--- src/rtl/lsu_stage.sv ---
// Memory-access stage: takes the EX packet, runs at most one data-memory bus
// transaction for it and hands an aligned, extended write-back packet to WB.
module lsu_stage (
    input  logic        clk,
    input  logic        rst_n,
    input  logic        in_valid,
    output logic        in_ready,
    input  logic [63:0] in_alu_result,
    input  logic [63:0] in_store_data,
    input  logic        in_mem_en,
    input  logic        in_mem_we,
    input  logic [1:0]  in_mem_size,
    input  logic        in_mem_unsigned,
    input  logic [4:0]  in_rd,
    input  logic        in_rd_we,
    output logic        dmem_req_valid,
    input  logic        dmem_req_ready,
    output logic [63:0] dmem_addr,
    output logic        dmem_we,
    output logic [7:0]  dmem_wstrb,
    output logic [63:0] dmem_wdata,
    input  logic        dmem_resp_valid,
    input  logic [63:0] dmem_rdata,
    output logic        out_valid,
    input  logic        out_ready,
    output logic [63:0] out_wb_data,
    output logic [4:0]  out_rd,
    output logic        out_rd_we,
    output logic        out_misalign
);
    // Handshake rule on both sides: a transfer happens on a rising edge where
    // valid and ready are both high; the sender holds its payload until then.
    typedef enum logic [1:0] {IDLE, REQ, WAIT, DONE} state_t;

    state_t      state, state_next;
    logic        accept, misalign, do_mem, resp_take;
    logic [2:0]  off, off_q;
    logic [1:0]  size_q;
    logic        unsigned_q;
    logic [7:0]  base_strb;
    logic [63:0] shifted, load_val;

    assign in_ready       = (state == IDLE) || (state == DONE && out_ready);
    assign accept         = in_valid && in_ready;
    assign dmem_req_valid = (state == REQ);
    assign out_valid      = (state == DONE);
    assign resp_take      = (state == WAIT) && dmem_resp_valid;
    assign off            = in_alu_result[2:0];
    assign do_mem         = in_mem_en && !misalign;

    always_comb begin
        misalign  = 1'b0;
        base_strb = 8'h01;
        case (in_mem_size)
            2'b00: begin misalign = 1'b0;      base_strb = 8'h01; end
            2'b01: begin misalign = off[0];    base_strb = 8'h03; end
            2'b10: begin misalign = |off[1:0]; base_strb = 8'h0F; end
            2'b11: begin misalign = |off;      base_strb = 8'hFF; end
            default: ;
        endcase
        misalign = misalign && in_mem_en;
    end

    // Load lane selection uses the latched offset; extension per latched size.
    assign shifted = dmem_rdata >> {off_q, 3'b000};

    always_comb begin
        load_val = shifted;
        case (size_q)
            2'b00: load_val = unsigned_q ? {56'd0, shifted[7:0]}
                                         : {{56{shifted[7]}}, shifted[7:0]};
            2'b01: load_val = unsigned_q ? {48'd0, shifted[15:0]}
                                         : {{48{shifted[15]}}, shifted[15:0]};
            2'b10: load_val = unsigned_q ? {32'd0, shifted[31:0]}
                                         : {{32{shifted[31]}}, shifted[31:0]};
            2'b11: load_val = shifted;
            default: ;
        endcase
    end

    always_comb begin
        state_next = state;
        case (state)
            IDLE, DONE: begin
                if (accept)
                    state_next = do_mem ? REQ : DONE;
                else if (state == DONE && out_ready)
                    state_next = IDLE;
            end
            REQ:  if (dmem_req_ready) state_next = WAIT;
            WAIT: if (dmem_resp_valid) state_next = DONE;
            default: state_next = IDLE;
        endcase
    end

    always_ff @(posedge clk) begin
        if (!rst_n)
            state <= IDLE;
        else
            state <= state_next;
    end

    always_ff @(posedge clk) begin
        if (!rst_n) begin
            off_q        <= 3'd0;
            size_q       <= 2'd0;
            unsigned_q   <= 1'b0;
            dmem_addr    <= 64'd0;
            dmem_we      <= 1'b0;
            dmem_wstrb   <= 8'd0;
            dmem_wdata   <= 64'd0;
            out_wb_data  <= 64'd0;
            out_rd       <= 5'd0;
            out_rd_we    <= 1'b0;
            out_misalign <= 1'b0;
        end else if (accept) begin
            off_q        <= off;
            size_q       <= in_mem_size;
            unsigned_q   <= in_mem_unsigned;
            dmem_addr    <= {in_alu_result[63:3], 3'b000};
            dmem_we      <= do_mem && in_mem_we;
            dmem_wstrb   <= (do_mem && in_mem_we) ? (base_strb << off) : 8'd0;
            dmem_wdata   <= (do_mem && in_mem_we) ? (in_store_data << {off, 3'b000}) : 64'd0;
            out_wb_data  <= in_alu_result;
            out_rd       <= in_rd;
            out_rd_we    <= in_rd_we && !misalign;
            out_misalign <= misalign;
        end else if (resp_take && !dmem_we) begin
            out_wb_data  <= load_val;
        end
    end
endmodule

--- config.mk ---
export PLATFORM = asap7
export DESIGN_NAME = lsu_stage
export DESIGN_NICKNAME = d
export VERILOG_FILES = /design/src/rtl/lsu_stage.sv
export SDC_FILE = /design/constraint.sdc
export NUM_CORES = 1
export LEC_CHECK = 0
export ABC_AREA = 0
export BUFFER_PORTS_ARGS = -buffer_cell BUFx2_ASAP7_75t_R
export CAP_MARGIN = 20
export CORE_ASPECT_RATIO = 1.2
export CORE_MARGIN = 0.5
export CORE_UTILIZATION = 29
export CORNER = WC
export CTS_CLUSTER_SIZE = 24
export DETAILED_ROUTE_END_ITERATION = 7
export GPL_TIMING_DRIVEN = 0
export PLACE_DENSITY = 0.64
export SLEW_MARGIN = 0
export SYNTH_ARGS = -nofsm -noshare
export SYNTH_HDL_FRONTEND = slang
export SYNTH_SLANG_ARGS = --single-unit
--- constraint.sdc ---
# times in ps, capacitances in fF
create_clock -name clk -period 418 [get_ports clk]
set_input_delay 41.8 -clock clk [delete_from_list [all_inputs] [get_ports clk]]
set_output_delay 41.8 -clock clk [all_outputs]
set_load 1 [all_outputs]
* Yosys cells after proc, flatten, opt, wreduce, memory -nomap -nowiden
Index checks and enable logic that the tools add are counted.
** Cells by class
- Add/subtract/negate cells :: 0
- Multipliers :: 0
- Divide/modulo/power cells :: 0
- $lt $le $gt $ge :: 0
- Equal/unequal tests :: 12
- Shift-type cells :: 3
- Muxes and demuxes :: 16
- Bitwise gates (word level) :: 0
- Reduce and logical (&&, ||, !) cells :: 19
** Operator list (count)
- 64-bit two-way mux :: 6
- 64-bit one-hot mux with 4 select lines :: 1
- 64-bit by 6-bit << shifter with 64-bit output :: 1
- 64-bit by 6-bit >> shifter with 64-bit output :: 1
- 8-bit one-hot mux with 4 select lines :: 1
- 2-bit equality test (second input constant) :: 6
- 2-bit two-way mux :: 5
- 1-bit logical AND :: 8
- 8-bit two-way mux :: 1
- 8-bit by 3-bit << shifter with 8-bit output :: 1
- 2-bit by 1-bit equality test with 1-bit output (second input constant) :: 3
- 2-bit zero test :: 3
- 2-bit one-hot mux with 3 select lines :: 1
- 1-bit one-hot mux with 4 select lines :: 1
- 2-bit OR reduction :: 2
- 3-bit != test (second input constant) :: 1
- 3-bit AND reduction :: 1
- 3-bit OR reduction :: 1
- 1-bit zero test :: 2
- 2-bit by 1-bit != test with 1-bit output (second input constant) :: 1
- 2-bit != test (second input constant) :: 1
- 2-bit nonzero test :: 1
- 1-bit logical OR :: 1
** Word-level totals
- Bits in registers :: 213
- Bits in latches :: 0
- Memory bits (writable) :: 0
- Memory bits (read-only) :: 0
- Input port bits :: 209
- Word-level logic and storage cells :: 62
- Memories :: 0

* Longest topological paths before layout
Gate-level depths: netlist of the first run.
- Depth after elaboration :: 8
- Gate-level depth with buffers :: 10
- Depth with buffers taken out :: 7

* Worst setup path before layout of the first run
No wires, ideal clock.
- Kind :: register to register
- Start point :: reg state[1]
- End point :: reg dmem_addr[33]
- Library setup time :: 28.3 ps
- Arrival :: 445.0 ps
- Setup slack :: -55.3 ps
- Cell stages (with the launch flop) :: 10
- Path buffers :: 4
- Clock period less this slack :: 473.3 ps
- Path through :: DFFHQNx1 BUFx6f AND2x2 AOI21x1 INVx2 NAND2x2 BUFx2 BUFx2 BUFx2 OA21x2
** On the way
- Longest elaborated chain between the ends :: 4
** Ends and longest elaborated chain
- start, declared :: RTL line 35 : state_t state, state_next;
- start signal, assigned :: RTL line 100 : state <= state_next;
- 2-bit equality test :: RTL line 43 : assign in_ready = (state == IDLE) || (state == DONE && out_ready);
- 1-bit logical AND :: RTL line 43
- 1-bit logical OR (*) :: RTL line 43
- 1-bit logical AND (*) :: RTL line 44 : assign accept = in_valid && in_ready;
- end signal, assigned :: RTL line 120 : dmem_addr <= {in_alu_result[63:3], 3'b000};
- end, declared :: RTL line 18 : output logic [63:0] dmem_addr,
Mark *: on every way between the ends. The rest lies on a longest branch, timed or not.
A chain may end at the register's enable or synchronous reset.

* Final worst setup path of the first run
- Start point :: reg state[1]
- End point :: reg out_wb_data[48]
** On the way
- Longest elaborated chain between the ends :: 5
** Ends and longest elaborated chain
- 2-bit equality test :: RTL line 43
- 1-bit logical AND :: RTL line 43
- 1-bit logical OR :: RTL line 43
- 1-bit logical AND :: RTL line 44
- 64-bit two-way mux / 2-bit nonzero test (equally long branches)
- end signal, assigned :: RTL line 124 : out_wb_data <= in_alu_result;
- end signal, assigned :: RTL line 129 : out_wb_data <= load_val;
- end, declared :: RTL line 26 : output logic [63:0] out_wb_data,
Several ways; a longest one is shown, not always the timed one.

==> results.md, run 1 <==
* Distinct cells, synth at 34
* Clock skew at 13.0 ps
* Die footprint at 749 um2
* Synth async-reset ratio at 0%
* Bufs on Longest Clock Path at 3
* Drt pass-1 iters at 4
* Reg clk slew, reported paths at 25 ps
* Tmin final at 492 ps
* Most frequent cells in the layout: BUFx2, INVx1, DFFHQNx1, OA21x2, OA211x2
* H-tree depth at 1
* Max cap viols at 0
* Critical-path cell list: BUFx6f, AND2x4, AOI21x1, INVx2, NAND2x2, AND4x1, AOI221x1, BUFx6f, BUFx12f, AOI221x1
* Worst vdd ir at roughly 3.2 mV
* Vias in the first global route at about 17000
* Clk Latency, worst-skew pair at 123 ps
* First-pass GRT wire length at 10900 um
* Setup tns final at -11436 ps
* Routed via count at 19809
* Vias per cell at 7.77
* Initial Util at 29.3%
* Setup violations, final at 213
* P per Cell Area at approximately 6600 nW/um2
* Iter 0 DRT Violations at 403
* FMAX at 2030 MHz
* Fin crit share at 118%
* R2R Setup Slk at -74 ps
* WL/cell at 3.14 um
* Final worst slack at -74.1 ps
* Status: finished, violations left
* Synth Cell Area at 202 um2
* Max Slew Vio Count at 0
* I/O pin cnt at 420
* Hold path cells at 5
* CTS tree: built
* Buffers on Ports at 414
* Area growth syn-to-layout at 30.0%
* TritonCTS buffer count at 15
* Yosys Warn Count at 1
* Most common cell after layout, fill and taps aside: BUFx2
* DRC violations left at 0
* Post-DRT Antenna Nets at 0
* Minimum hold slack at around 12 ps
* Sink Count at 213
* Congestion Overflow GR at 0
* Synthesized instance count at 1747
* Worst slack, placed at -154 ps
* Startpoint types: flop
* DIE HEIGHT at 29.9 um
* Worst-path fanout max at 8
* Worst EP arrival at 581 ps
* Worst r2r src: state[1]$_SDFFE_PN0P_
* Reg2Reg Depth at 10
* Main flop type after synthesis: DFFHQNx1
* Final Hold Viols at 0
* CP max-delay cell: DFFHQNx1
* Failing checks: setup timing
* Worst rel slew slack at 61.9%
* Crit path max-delay family: buffers and inverters
* Critical Path RT at 507 ps
* Overall Power at 1.73 mW
* WP buf/inv at 4
* WHS Endpoint: state[1]$_SDFFE_PN0P_
* CP Capture Type: flop
* Post-Route WL at roughly 8000 um
* RSZ-0062 raised after global routing: yes
* N_diodes at 0
* Root buffer cell: BUFx8
* Hold path startpoint: dmem_req_ready
* Core footprint at 688 um2
* Share of layout cells above drive strength 1 at a little under three fifths
* Slowest stage delay, CP at just over 80 ps
* Gpl congestion at ~0.65
* Static leakage at roughly 3500 nW
* Die span in x at 25.1 um
* Worst Hold Class: in2reg
* Largest net degree at the start of global routing at 24
* Syn Area/Cell at 0.115 um2
* Slew @ Worst Pin at 122 ps
* R2r endpoint: out_wb_data[48]$_SDFFE_PN0P_
* Yosys reg bits at between 200 and 250
* Final nets at 2537
* Row cnt at 106
* Gr usage total at about an eighth
* Sequential fraction of the synthesis area at 30.8%
* CP Class: reg2reg
* DP Wirelength at 6400 um
[synth_stat cells (all sizes together), types with 14 or more instances]
| master | instances | area share, % |
|---|---|---|
| BUF | 208 | 7.7 |
| AO32 | 50 | 2.9 |
| OAI22 | 26 | 1.9 |
| OAI21 | 25 | 1.4 |
| NAND2 | 90 | 3.9 |
| OA22 | 20 | 1.4 |
| AOI221 | 20 | 2.0 |
| NOR2 | 35 | 1.5 |
| AOI21 | 20 | 1.2 |
| OA21 | 184 | 9.3 |
| DFFHQN | 213 | 31 |
| INV | 283 | 6.1 |
| AO211 | 14 | 1.6 |
| AND2 | 142 | 6.2 |
| OA211 | 140 | 8.1 |
| OR3 | 56 | 2.4 |
| AND3 | 34 | 1.5 |
| AO21 | 112 | 4.9 |
| AO22 | 40 | 2.6 |
[stage by stage]
stage	cell area [um2]	cells	util [%]
2_1_floorplan	203	1749	-
3_3_place_gp	239	2375	34.8
3_5_place_dp	239	2375	34.8
4_1_cts	258	2532	37.6
5_1_grt	262	2549	38.1
6_report	262	2549	38.1
[worst max-delay path by stage]
stage                               start                      endpoint  slack [ps]  cells past startpoint
floorplan           state[0]$_SDFFE_PN0P_  out_wb_data[45]$_SDFFE_PN0P_         -50                      9
global placement    state[1]$_SDFFE_PN0P_    dmem_addr[60]$_SDFFE_PN0P_        -153                      9
detailed placement  state[0]$_SDFFE_PN0P_    dmem_addr[62]$_SDFFE_PN0P_        -154                      8
CTS                 state[1]$_SDFFE_PN0P_  out_wb_data[48]$_SDFFE_PN0P_         -68                     10
global route        state[1]$_SDFFE_PN0P_  out_wb_data[51]$_SDFFE_PN0P_         -85                     10
finish              state[1]$_SDFFE_PN0P_  out_wb_data[48]$_SDFFE_PN0P_         -74                     10
[timing repair]
| item | CTS | global route |
|---|---|---|
| pin swaps | 16 | 46 |
| endpoints found under the setup margin | 214 | 214 |
| setup buffers | 23 | 10 |
| resized for setup | 107 | 63 |
| hold buffers | 107 | 8 |
| gates cloned | 2 | 8 |
| endpoints found under the hold margin | 107 | 8 |
[routing by layer]
| layer | part of all wire [%] | vias to the layer above | routed length (um) | track usage [%] |
|---|---|---|---|---|
| M6 | 0 | 0 | 0 | 0 |
| M7 | 0 | - | 0 | 0 |
| M5 | 4.9 | 6 | 393 | 3.69 |
| M2 | 32 | 10614 | 2600 | 25.8 |
| M3 | 49 | 1805 | 3930 | 25.9 |
| M4 | 14 | 273 | 1090 | 3.89 |
| M1 | - | 7111 | - | - |
[tightest hold or removal path, cell delays in order]
cell     delay (ps)
BUFx2            24
NAND2x1          13
OA21x2           29
AO221x1          38
INVx1            11
[registers in the layout, summed over array words and instances, names as in the netlist]
| signal | flops |
|---|---|
| dmem_wstrb | 8 |
| dmem_we | 1 |
| out_rd_we | 1 |
| out_misalign | 1 |
| dmem_wdata | 64 |
| state | 2 |
| off_q | 3 |
| unsigned_q | 1 |
| out_wb_data | 64 |
| size_q | 2 |
| out_rd | 5 |
| dmem_addr | 61 |
[power breakdown]
group          switching (mW)  internal (mW)
combinational           0.358          0.365
sequential             0.0194          0.563
clock                   0.192          0.233
[kinds of logic after synthesis]
family	synth area share, %
AND/OR/NAND/NOR	15.9
flip-flops	30.8
AO/OA/AOI/OAI	39.4
other	0.0217
buffers and inverters	13.9
[layout make-up]
cell class / count / area (um2)
tap: 212 / 6.18
inverter: 283 / 12.4
multi-input combinational: 1043 / 112
tie: 3 / 0.131
buffer: 198 / 19.1
timing repair buffer: 571 / 43.3
clock inverter: 5 / 0.875
sequential: 213 / 62.1
clock buffer: 21 / 5.67
fill: 3336 / 426
Note: power is estimated with default switching activity, not from simulation.
==> inputs of run 2 (changes only) <==
ABC_AREA = 1   (was 0)
==> results.md, run 2 <==
* Max Slew Vio Count at 0 (unchanged)
* Final Non-Filler Cells at 2973 (+17%)
* DIE HEIGHT at 31.6 um (+5.7%)
* Net Sw Power at 0.783 mW (+37%)
* Yosys reg bits at 213 (unchanged)
* I/O pin cnt at 420 (unchanged)
* Worst vdd ir at 2.61 mV (-18%)
* Share of layout cells above drive strength 1 at 39.1% (-18 points)
* Logic gate share of total power at 47.5% (+5.7 points)
* Final worst slack at -52.3 ps (+21.8 ps)
* Drt pass-1 iters at 4 (unchanged)
* P per Cell Area at 6950 nW/um2 (+5.1%)
* Final nets at 2889 (+14%)
* Reg power frac at 29.7% (-3.9 points)
* Buffers on Ports at 416 (+0.48%)
* Congestion Overflow GR at 0 (unchanged)
* Worst slack, placed at -126 ps (+28.3 ps)
* Synth Cell Area at 226 um2 (+12%)
* FMAX at 2130 MHz (+4.6%)
* Gpl congestion at 0.624 (-3.3%)
* Vias per cell at 6.67 (-14%)
* Clock skew at 10.8 ps (-2.15 ps)
* Fill count at 3985 (+19%)
* Row cnt at 113 (+6.6%)
* Routed via count at 19828 (+0.096%)
* Post-Route WL at 7850 um (-2.0%)
* Root buffer cell: BUFx8
* Vias in the first global route at 18161 (+4.3%)
* Hold path cells at 5 (unchanged)
* WL/cell at 2.64 um (-16%)
* Final Hold Viols at 0 (unchanged)
* Max cap viols at 0 (unchanged)
* Top cells by area, synth: DFFHQNx1, NAND2x1, AOI21x1, OAI21x1, INVx1
* Die span in x at 26.5 um (+5.7%)
* Post-DRT Antenna Nets at 0 (unchanged)
* R2r endpoint: out_wb_data[34]$_SDFFE_PN0P_
* Hold path startpoint: in_mem_en
* Iter 0 DRT Violations at 233 (-42%)
* CP Class: reg2reg
* Area growth syn-to-layout at 32.7%
* Die footprint at 837 um2 (+12%)
* Worst rel slew slack at 43.9% (-18 points)
* Design area at 300 um2 (+15%)
* Sink Count at 213 (unchanged)
* Most frequent cell after synthesis: NAND2x1
* Busiest grt layer: M2
* Syn Area/Cell at 0.111 um2 (-4.0%)
* Static leakage at 3800 nW (+9.2%)
* Worst EP arrival at 566 ps (-15 ps)
* Post-DP Area at 267 um2 (+12%)
* Synthesized instance count at 2041 (+17%)
* Reg2Reg Depth at 12 (+2)
* Main flop type after synthesis: DFFHQNx1
* Failing checks: setup timing
* Clk Latency, worst-skew pair at 123 ps (about the same)
* GRT M4 Usage at 4.04% (+0.15 points)
* Inst Count DP at 2742 (+15%)
* Cell Int Power at 1.30 mW (+12%)
* DP Wirelength at 6300 um (-1.6%)
* Regs by FF count: dmem_wdata x64, out_wb_data x64, dmem_addr x61
* Initial Util at 29.2% (-0.17 points)
* Grt M3 use at 22.8% (-3.1 points)
* Startpoint types: flop
* Bufs on Longest Clock Path at 3 (unchanged)
* N_diodes at 0 (unchanged)
* Synth async-reset ratio at 0% (unchanged)
* Reg clk slew, reported paths at 22 ps (-2 ps)
* RSZ-0062 raised after global routing: yes
* Sequential fraction of the synthesis area at 27.5% (-3.3 points)
* Worst-path fanout max at 10 (+2)
* Worst Hold Class: in2reg
* Fin util at 38.7% (+0.58 points)
* TritonCTS buffer count at 16 (+1)
* DRC violations left at 0 (unchanged)
* Most frequent cells after synthesis: NAND2x1, AOI21x1, INVx1, DFFHQNx1, BUFx2
* Slew @ Worst Pin at 180 ps (+57.9 ps)
* Status: finished, violations left
* Critical Path RT at 514 ps (+7 ps)
* Yosys Warn Count at 1 (unchanged)
* WHS Endpoint: out_misalign$_SDFFE_PN0P_
* CP Capture Type: flop
* Most common cell after layout, fill and taps aside: BUFx2
* Setup violations, final at 207 (-2.8%)
* R2R Setup Slk at -52 ps (+22 ps)
* H-tree depth at 1 (unchanged)
* Core footprint at 776 um2 (+13%)
* Distinct cells, synth at 27 (-21%)
* Most frequent cells in the layout: BUFx2, NAND2x1, AOI21x1, INVx1, DFFHQNx1
* CTS tree: built
* Worst r2r src: state[1]$_SDFFE_PN0P_
* Yosys top cell by area: DFFHQNx1
* Fin crit share at 113% (-5.2 points)
* Clk network pwr share at 22.9% (-1.6 points)
* Setup tns final at -4654 ps (+6782 ps)
* Tmin final at 470 ps (-21.8 ps)
* M2 usage at 23.7% (-2.1 points)
* First-pass GRT wire length at 11100 um (+1.8%)
* Largest net degree at the start of global routing at 22 (-8.3%)
* Area share of the largest cell type after synthesis at 27.5% (-3.3 points)
* Gr usage total at 10.9% (-1.3 points)
* Switch share at 37.5% (+4.7 points)
## run 2: cell types whose count changed after synthesis, moves of 26 or more
cell     previous run  this run
AOI21x1            20       291
AO32x1             50         0
BUFx2             197       151
OA211x2           140         1
AND3x1             34         8
OR3x1              56        23
OA21x2            184        82
NAND3x1             0        40
AO21x1            112       140
AO22x1             40         1
AND2x2            142        96
NAND2x1            89       398
NOR2x1             34       137
OAI21x1            25       119
## run 2: how the worst max path moves through the flow
stage | startpoint | endpoint | slack, ps | cells after the start
after global placement | state[0]$_SDFFE_PN0P_ | out_wb_data[50]$_SDFFE_PN0P_ | -127 | 10
final | state[1]$_SDFFE_PN0P_ | out_wb_data[34]$_SDFFE_PN0P_ | -52 | 12
after global routing | state[1]$_SDFFE_PN0P_ | out_wb_data[33]$_SDFFE_PN0P_ | -67 | 12
after floorplan | state[1]$_SDFFE_PN0P_ | dmem_wdata[23]$_SDFFE_PN0P_ | -28 | 11
after detailed placement | state[0]$_SDFFE_PN0P_ | out_wb_data[49]$_SDFFE_PN0P_ | -126 | 10
after CTS | state[1]$_SDFFE_PN0P_ | out_wb_data[43]$_SDFFE_PN0P_ | -47 | 12
## run 2: metal layers
layer / vias up / routed length [um]
M7: - / 0
M6: 0 / 0
M5: 0 / 279
M4: 218 / 918
M3: 1242 / 3840
M2: 10649 / 2810
M1: 7719 / -
## run 2: cells by family after synthesis
family                 count (synthesis)  share of synthesized area (%)
AND/OR/NAND/NOR                      708                           28.8
buffers and inverters                449                           10.9
AO/OA/AOI/OAI                        670                           32.9
other                                  1                         0.0193
flip-flops                           213                           27.5
## run 2: through the flow
stage | hold slack [ps] | power [mW]
2_1_floorplan | 52.8 | 1.27
3_3_place_gp | 85.3 | 1.50
3_5_place_dp | 85.2 | 1.50
4_1_cts | 0.595 | 2.06
5_1_grt | 1.61 | 2.16
6_report | 4.98 | 2.09
## run 2: area by class of cell
class | count | area, um2 | area share [%]
buffer | 159 | 17.5 | 5.83
timing repair buffer | 621 | 48.3 | 16.1
inverter | 288 | 12.8 | 4.26
clock buffer | 24 | 7.06 | 2.35
clock inverter | 4 | 0.539 | 0.180
tie | 3 | 0.131 | 0.0437
sequential | 213 | 62.1 | 20.7
multi-input combinational | 1378 | 144 | 47.8
tap | 283 | 8.25 | 2.75
## run 2: power groups by stage
stage / combinational, mW / clock [mW] / sequential, mW
final: 0.991 / 0.477 / 0.619
after global routing: 1.04 / 0.500 / 0.622
after CTS: 0.955 / 0.483 / 0.619
after detailed placement: 0.862 / 0 / 0.635
after global placement: 0.862 / 0 / 0.634
after floorplan: 0.643 / 0 / 0.631
## run 2: critical path: stages, from the launching register on
cell and delay [ps]:
DFFHQNx1 87, BUFx3 41, NOR2x2 23, NOR2x2 25, NAND2x2 31, BUFx6f 35
BUFx6f 26, NAND2x2 23, BUFx12f 38, BUFx12f 36, NAND2x1 26, AOI21x1 18
AOI21x1 18
## run 2: repair_timing
action	4_1_cts	5_1_grt
pin swaps	14	7
gates resized for setup	159	62
hold buffers	154	1
gates cloned	7	5
setup endpoints to repair	212	212
setup buffers	25	14
hold endpoints to repair	145	1
==> inputs of run 3 (changes only) <==
ABC_AREA = 0   (was 1)
CTS_BUF_LIST = BUFx8_ASAP7_75t_R BUFx16f_ASAP7_75t_R   (was not set)
GPL_ROUTABILITY_DRIVEN = 0   (was not set)
==> results.md, run 3 (synthesis results as in run 1) <==
* Max Slew Vio Count at 0 (unchanged)
* CTS tree: built
* WP buf/inv at 3 (-2)
* Die span in x at 25.1 um (-5.4%)
* Max cap viols at 0 (unchanged)
* Slowest stage delay, CP at 92 ps (+5 ps)
* Minimum hold slack at 11.7 ps (+6.75 ps)
* Worst slack, placed at -154 ps (-28.3 ps)
* Die footprint at 749 um2 (-10%)
* Area of the multi-input gates at 113 um2 (-21%)
* Initial Util at 29.3% (+0.17 points)
* Final worst slack at -78.2 ps (-25.9 ps)
* CP Capture Type: flop
* Routed wl M4 at 1080 um (+18%)
* CP Class: reg2reg
* M3 WL at 3980 um (+3.6%)
* Congestion Overflow GR at 0 (unchanged)
* Row cnt at 106 (-6.2%)
* Iter 0 DRT Violations at 355 (+52%)
* Slew @ Worst Pin at 123 ps (-56.3 ps)
* Post-Route WL at 8060 um (+2.7%)
* CP max-delay cell: DFFHQNx1
* Share of layout cells above drive strength 1 at 56.7% (+18 points)
* Critical Path RT at 529 ps (+15 ps)
* M2 wire length at 2630 um (-6.7%)
* RSZ-0062 raised after global routing: yes
* Final nets at 2545 (-12%)
* Setup violations, final at 213 (+2.9%)
* Sink Count at 213 (unchanged)
* CP dominant cell by count: BUFx3
* Reg clk slew, reported paths at 24 ps (+2 ps)
* Root buffer cell: BUFx8
* Core footprint at 688 um2 (-11%)
* Startpoint types: flop
* Worst EP arrival at 607 ps (+41 ps)
* Post-DRT Antenna Nets at 0 (unchanged)
* Design area at 263 um2 (-12%)
* Routed via count at 19779 (-0.25%)
* N_diodes at 0 (unchanged)
* Most common cell after layout, fill and taps aside: BUFx2
* Worst Hold Class: in2reg
* Vias in the first global route at 17523 (-3.5%)
* Crit path max-delay family: compound AO/OA/AOI/OAI gates
* Most frequent cells in the layout: BUFx2, INVx1, DFFHQNx1, OA21x2, OA211x2
* Clk Latency, worst-skew pair at 123 ps (about the same)
* H-tree depth at 1 (unchanged)
* Worst vdd ir at 3.11 mV (+19%)
* P per Cell Area at 6540 nW/um2 (-5.8%)
* Reg area at 62.1 um2 (unchanged)
* Bufs on Longest Clock Path at 3 (unchanged)
* Post-DP Area at 239 um2 (-11%)
* Final Hold Viols at 0 (unchanged)
* Setup tns final at -11249 ps (-6595 ps)
* First-pass GRT wire length at 11000 um (-0.86%)
* WL/cell at 3.15 um (+19%)
* DIE HEIGHT at 29.9 um (-5.4%)
* Drt pass-1 iters at 4 (unchanged)
* Clock skew at 12.9 ps (+2.08 ps)
* DP Wirelength at 6400 um (+1.7%)
* Status: finished, violations left
* Critical-path cell list: BUFx3, AND2x4, AO21x1, BUFx3, AOI22x1, AOI221x1, AO221x2, BUFx6f, OA21x2
* FMAX at 2020 MHz (-5.2%)
* Worst rel slew slack at 61.4% (+18 points)
* I/O pin cnt at 420 (unchanged)
* Worst-path fanout max at 5 (-5)
* Fin crit share at 119% (+6.2 points)
* TritonCTS buffer count at 15 (-1)
* Gr usage total at 12.4% (+1.4 points)
* Failing checks: setup timing
* Tmin final at 496 ps (+25.9 ps)
* Buffers on Ports at 414 (-0.48%)
* Fill count at 3313 (-17%)
* Area growth syn-to-layout at 30.6%
* DRC violations left at 0 (unchanged)
* Largest net degree at the start of global routing at 24 (+9.1%)
* Static leakage at 3500 nW (-8.0%)
* Vias per cell at 7.74 (+16%)
* Fin util at 38.3% (-0.42 points)
* Regs by FF count: dmem_wdata x64, out_wb_data x64, dmem_addr x61
run 3: changes by cell type in the layout (fill, tap and decap cells not counted), sizes merged, moves of 40 or more:
cell | previous run | this run
AND2 | 96 | 143
AO32 | 0 | 50
AOI21 | 291 | 20
NAND2 | 401 | 91
NAND3 | 40 | 0
NOR2 | 139 | 35
OA21 | 82 | 184
OA211 | 1 | 140
OAI21 | 119 | 25
run 3: layout make-up:
| class | instances | share of cell area [%] |
|---|---|---|
| Clock inverter | 9 | 0.404 |
| Inverter | 283 | 4.71 |
| Multi-Input combinational cell | 1044 | 42.9 |
| Timing Repair Buffer | 581 | 16.8 |
| Clock buffer | 17 | 1.90 |
| Tap cell | 212 | 2.35 |
| Sequential cell | 213 | 23.6 |
| Buffer | 195 | 7.35 |
| Tie cell | 3 | 0.0498 |
run 3: final timing paths:
kind / start / end / slack, ps / cells after the start
worst max-delay path: off_q[1]$_SDFFE_PN0P_ / out_wb_data[57]$_SDFFE_PN0P_ / -78 / 9
worst min-delay path: dmem_req_ready / state[1]$_SDFFE_PN0P_ / 12 / 5
worst max register to register: off_q[1]$_SDFFE_PN0P_ / out_wb_data[57]$_SDFFE_PN0P_ / -78 / 9
worst min register to register: out_wb_data[55]$_SDFFE_PN0P_ / out_wb_data[55]$_SDFFE_PN0P_ / 91 / 1
run 3: metrics by stage:
stage / total power [mW] / cells
2_1_floorplan: 1.05 / 1749
3_3_place_gp: 1.24 / 2375
3_5_place_dp: 1.24 / 2375
4_1_cts: 1.70 / 2544
5_1_grt: 1.77 / 2557
6_report: 1.72 / 2557
run 3: repair_timing:
action,CTS,global route
cloned,7,4
pin swaps,20,44
hold buffers,107,8
setup buffers,33,10
setup endpoints to repair,214,214
hold endpoints to repair,107,8
resized for setup,159,33
run 3: power by group:
part,internal (mW),total [mW],switching [mW]
Combinational,0.374,0.739,0.362
Clock,0.209,0.401,0.192
Sequential,0.563,0.583,0.0194
Total,1.15,1.72,0.574
run 3: per-layer routing:
metal	GRT usage, %	share of wire, %	vias up
M7	0.289	0.26	-
M3	26.3	49	1796
M6	0.0433	0.037	4
M4	4.01	13	254
M2	25.9	33	10585
M1	-	-	7128
M5	3.37	4.3	12
run 3: worst min-delay path: stages:
cell,delay [ps]
BUFx2,24
NAND2x1,13
OA21x2,29
AO221x1,38
INVx1,11
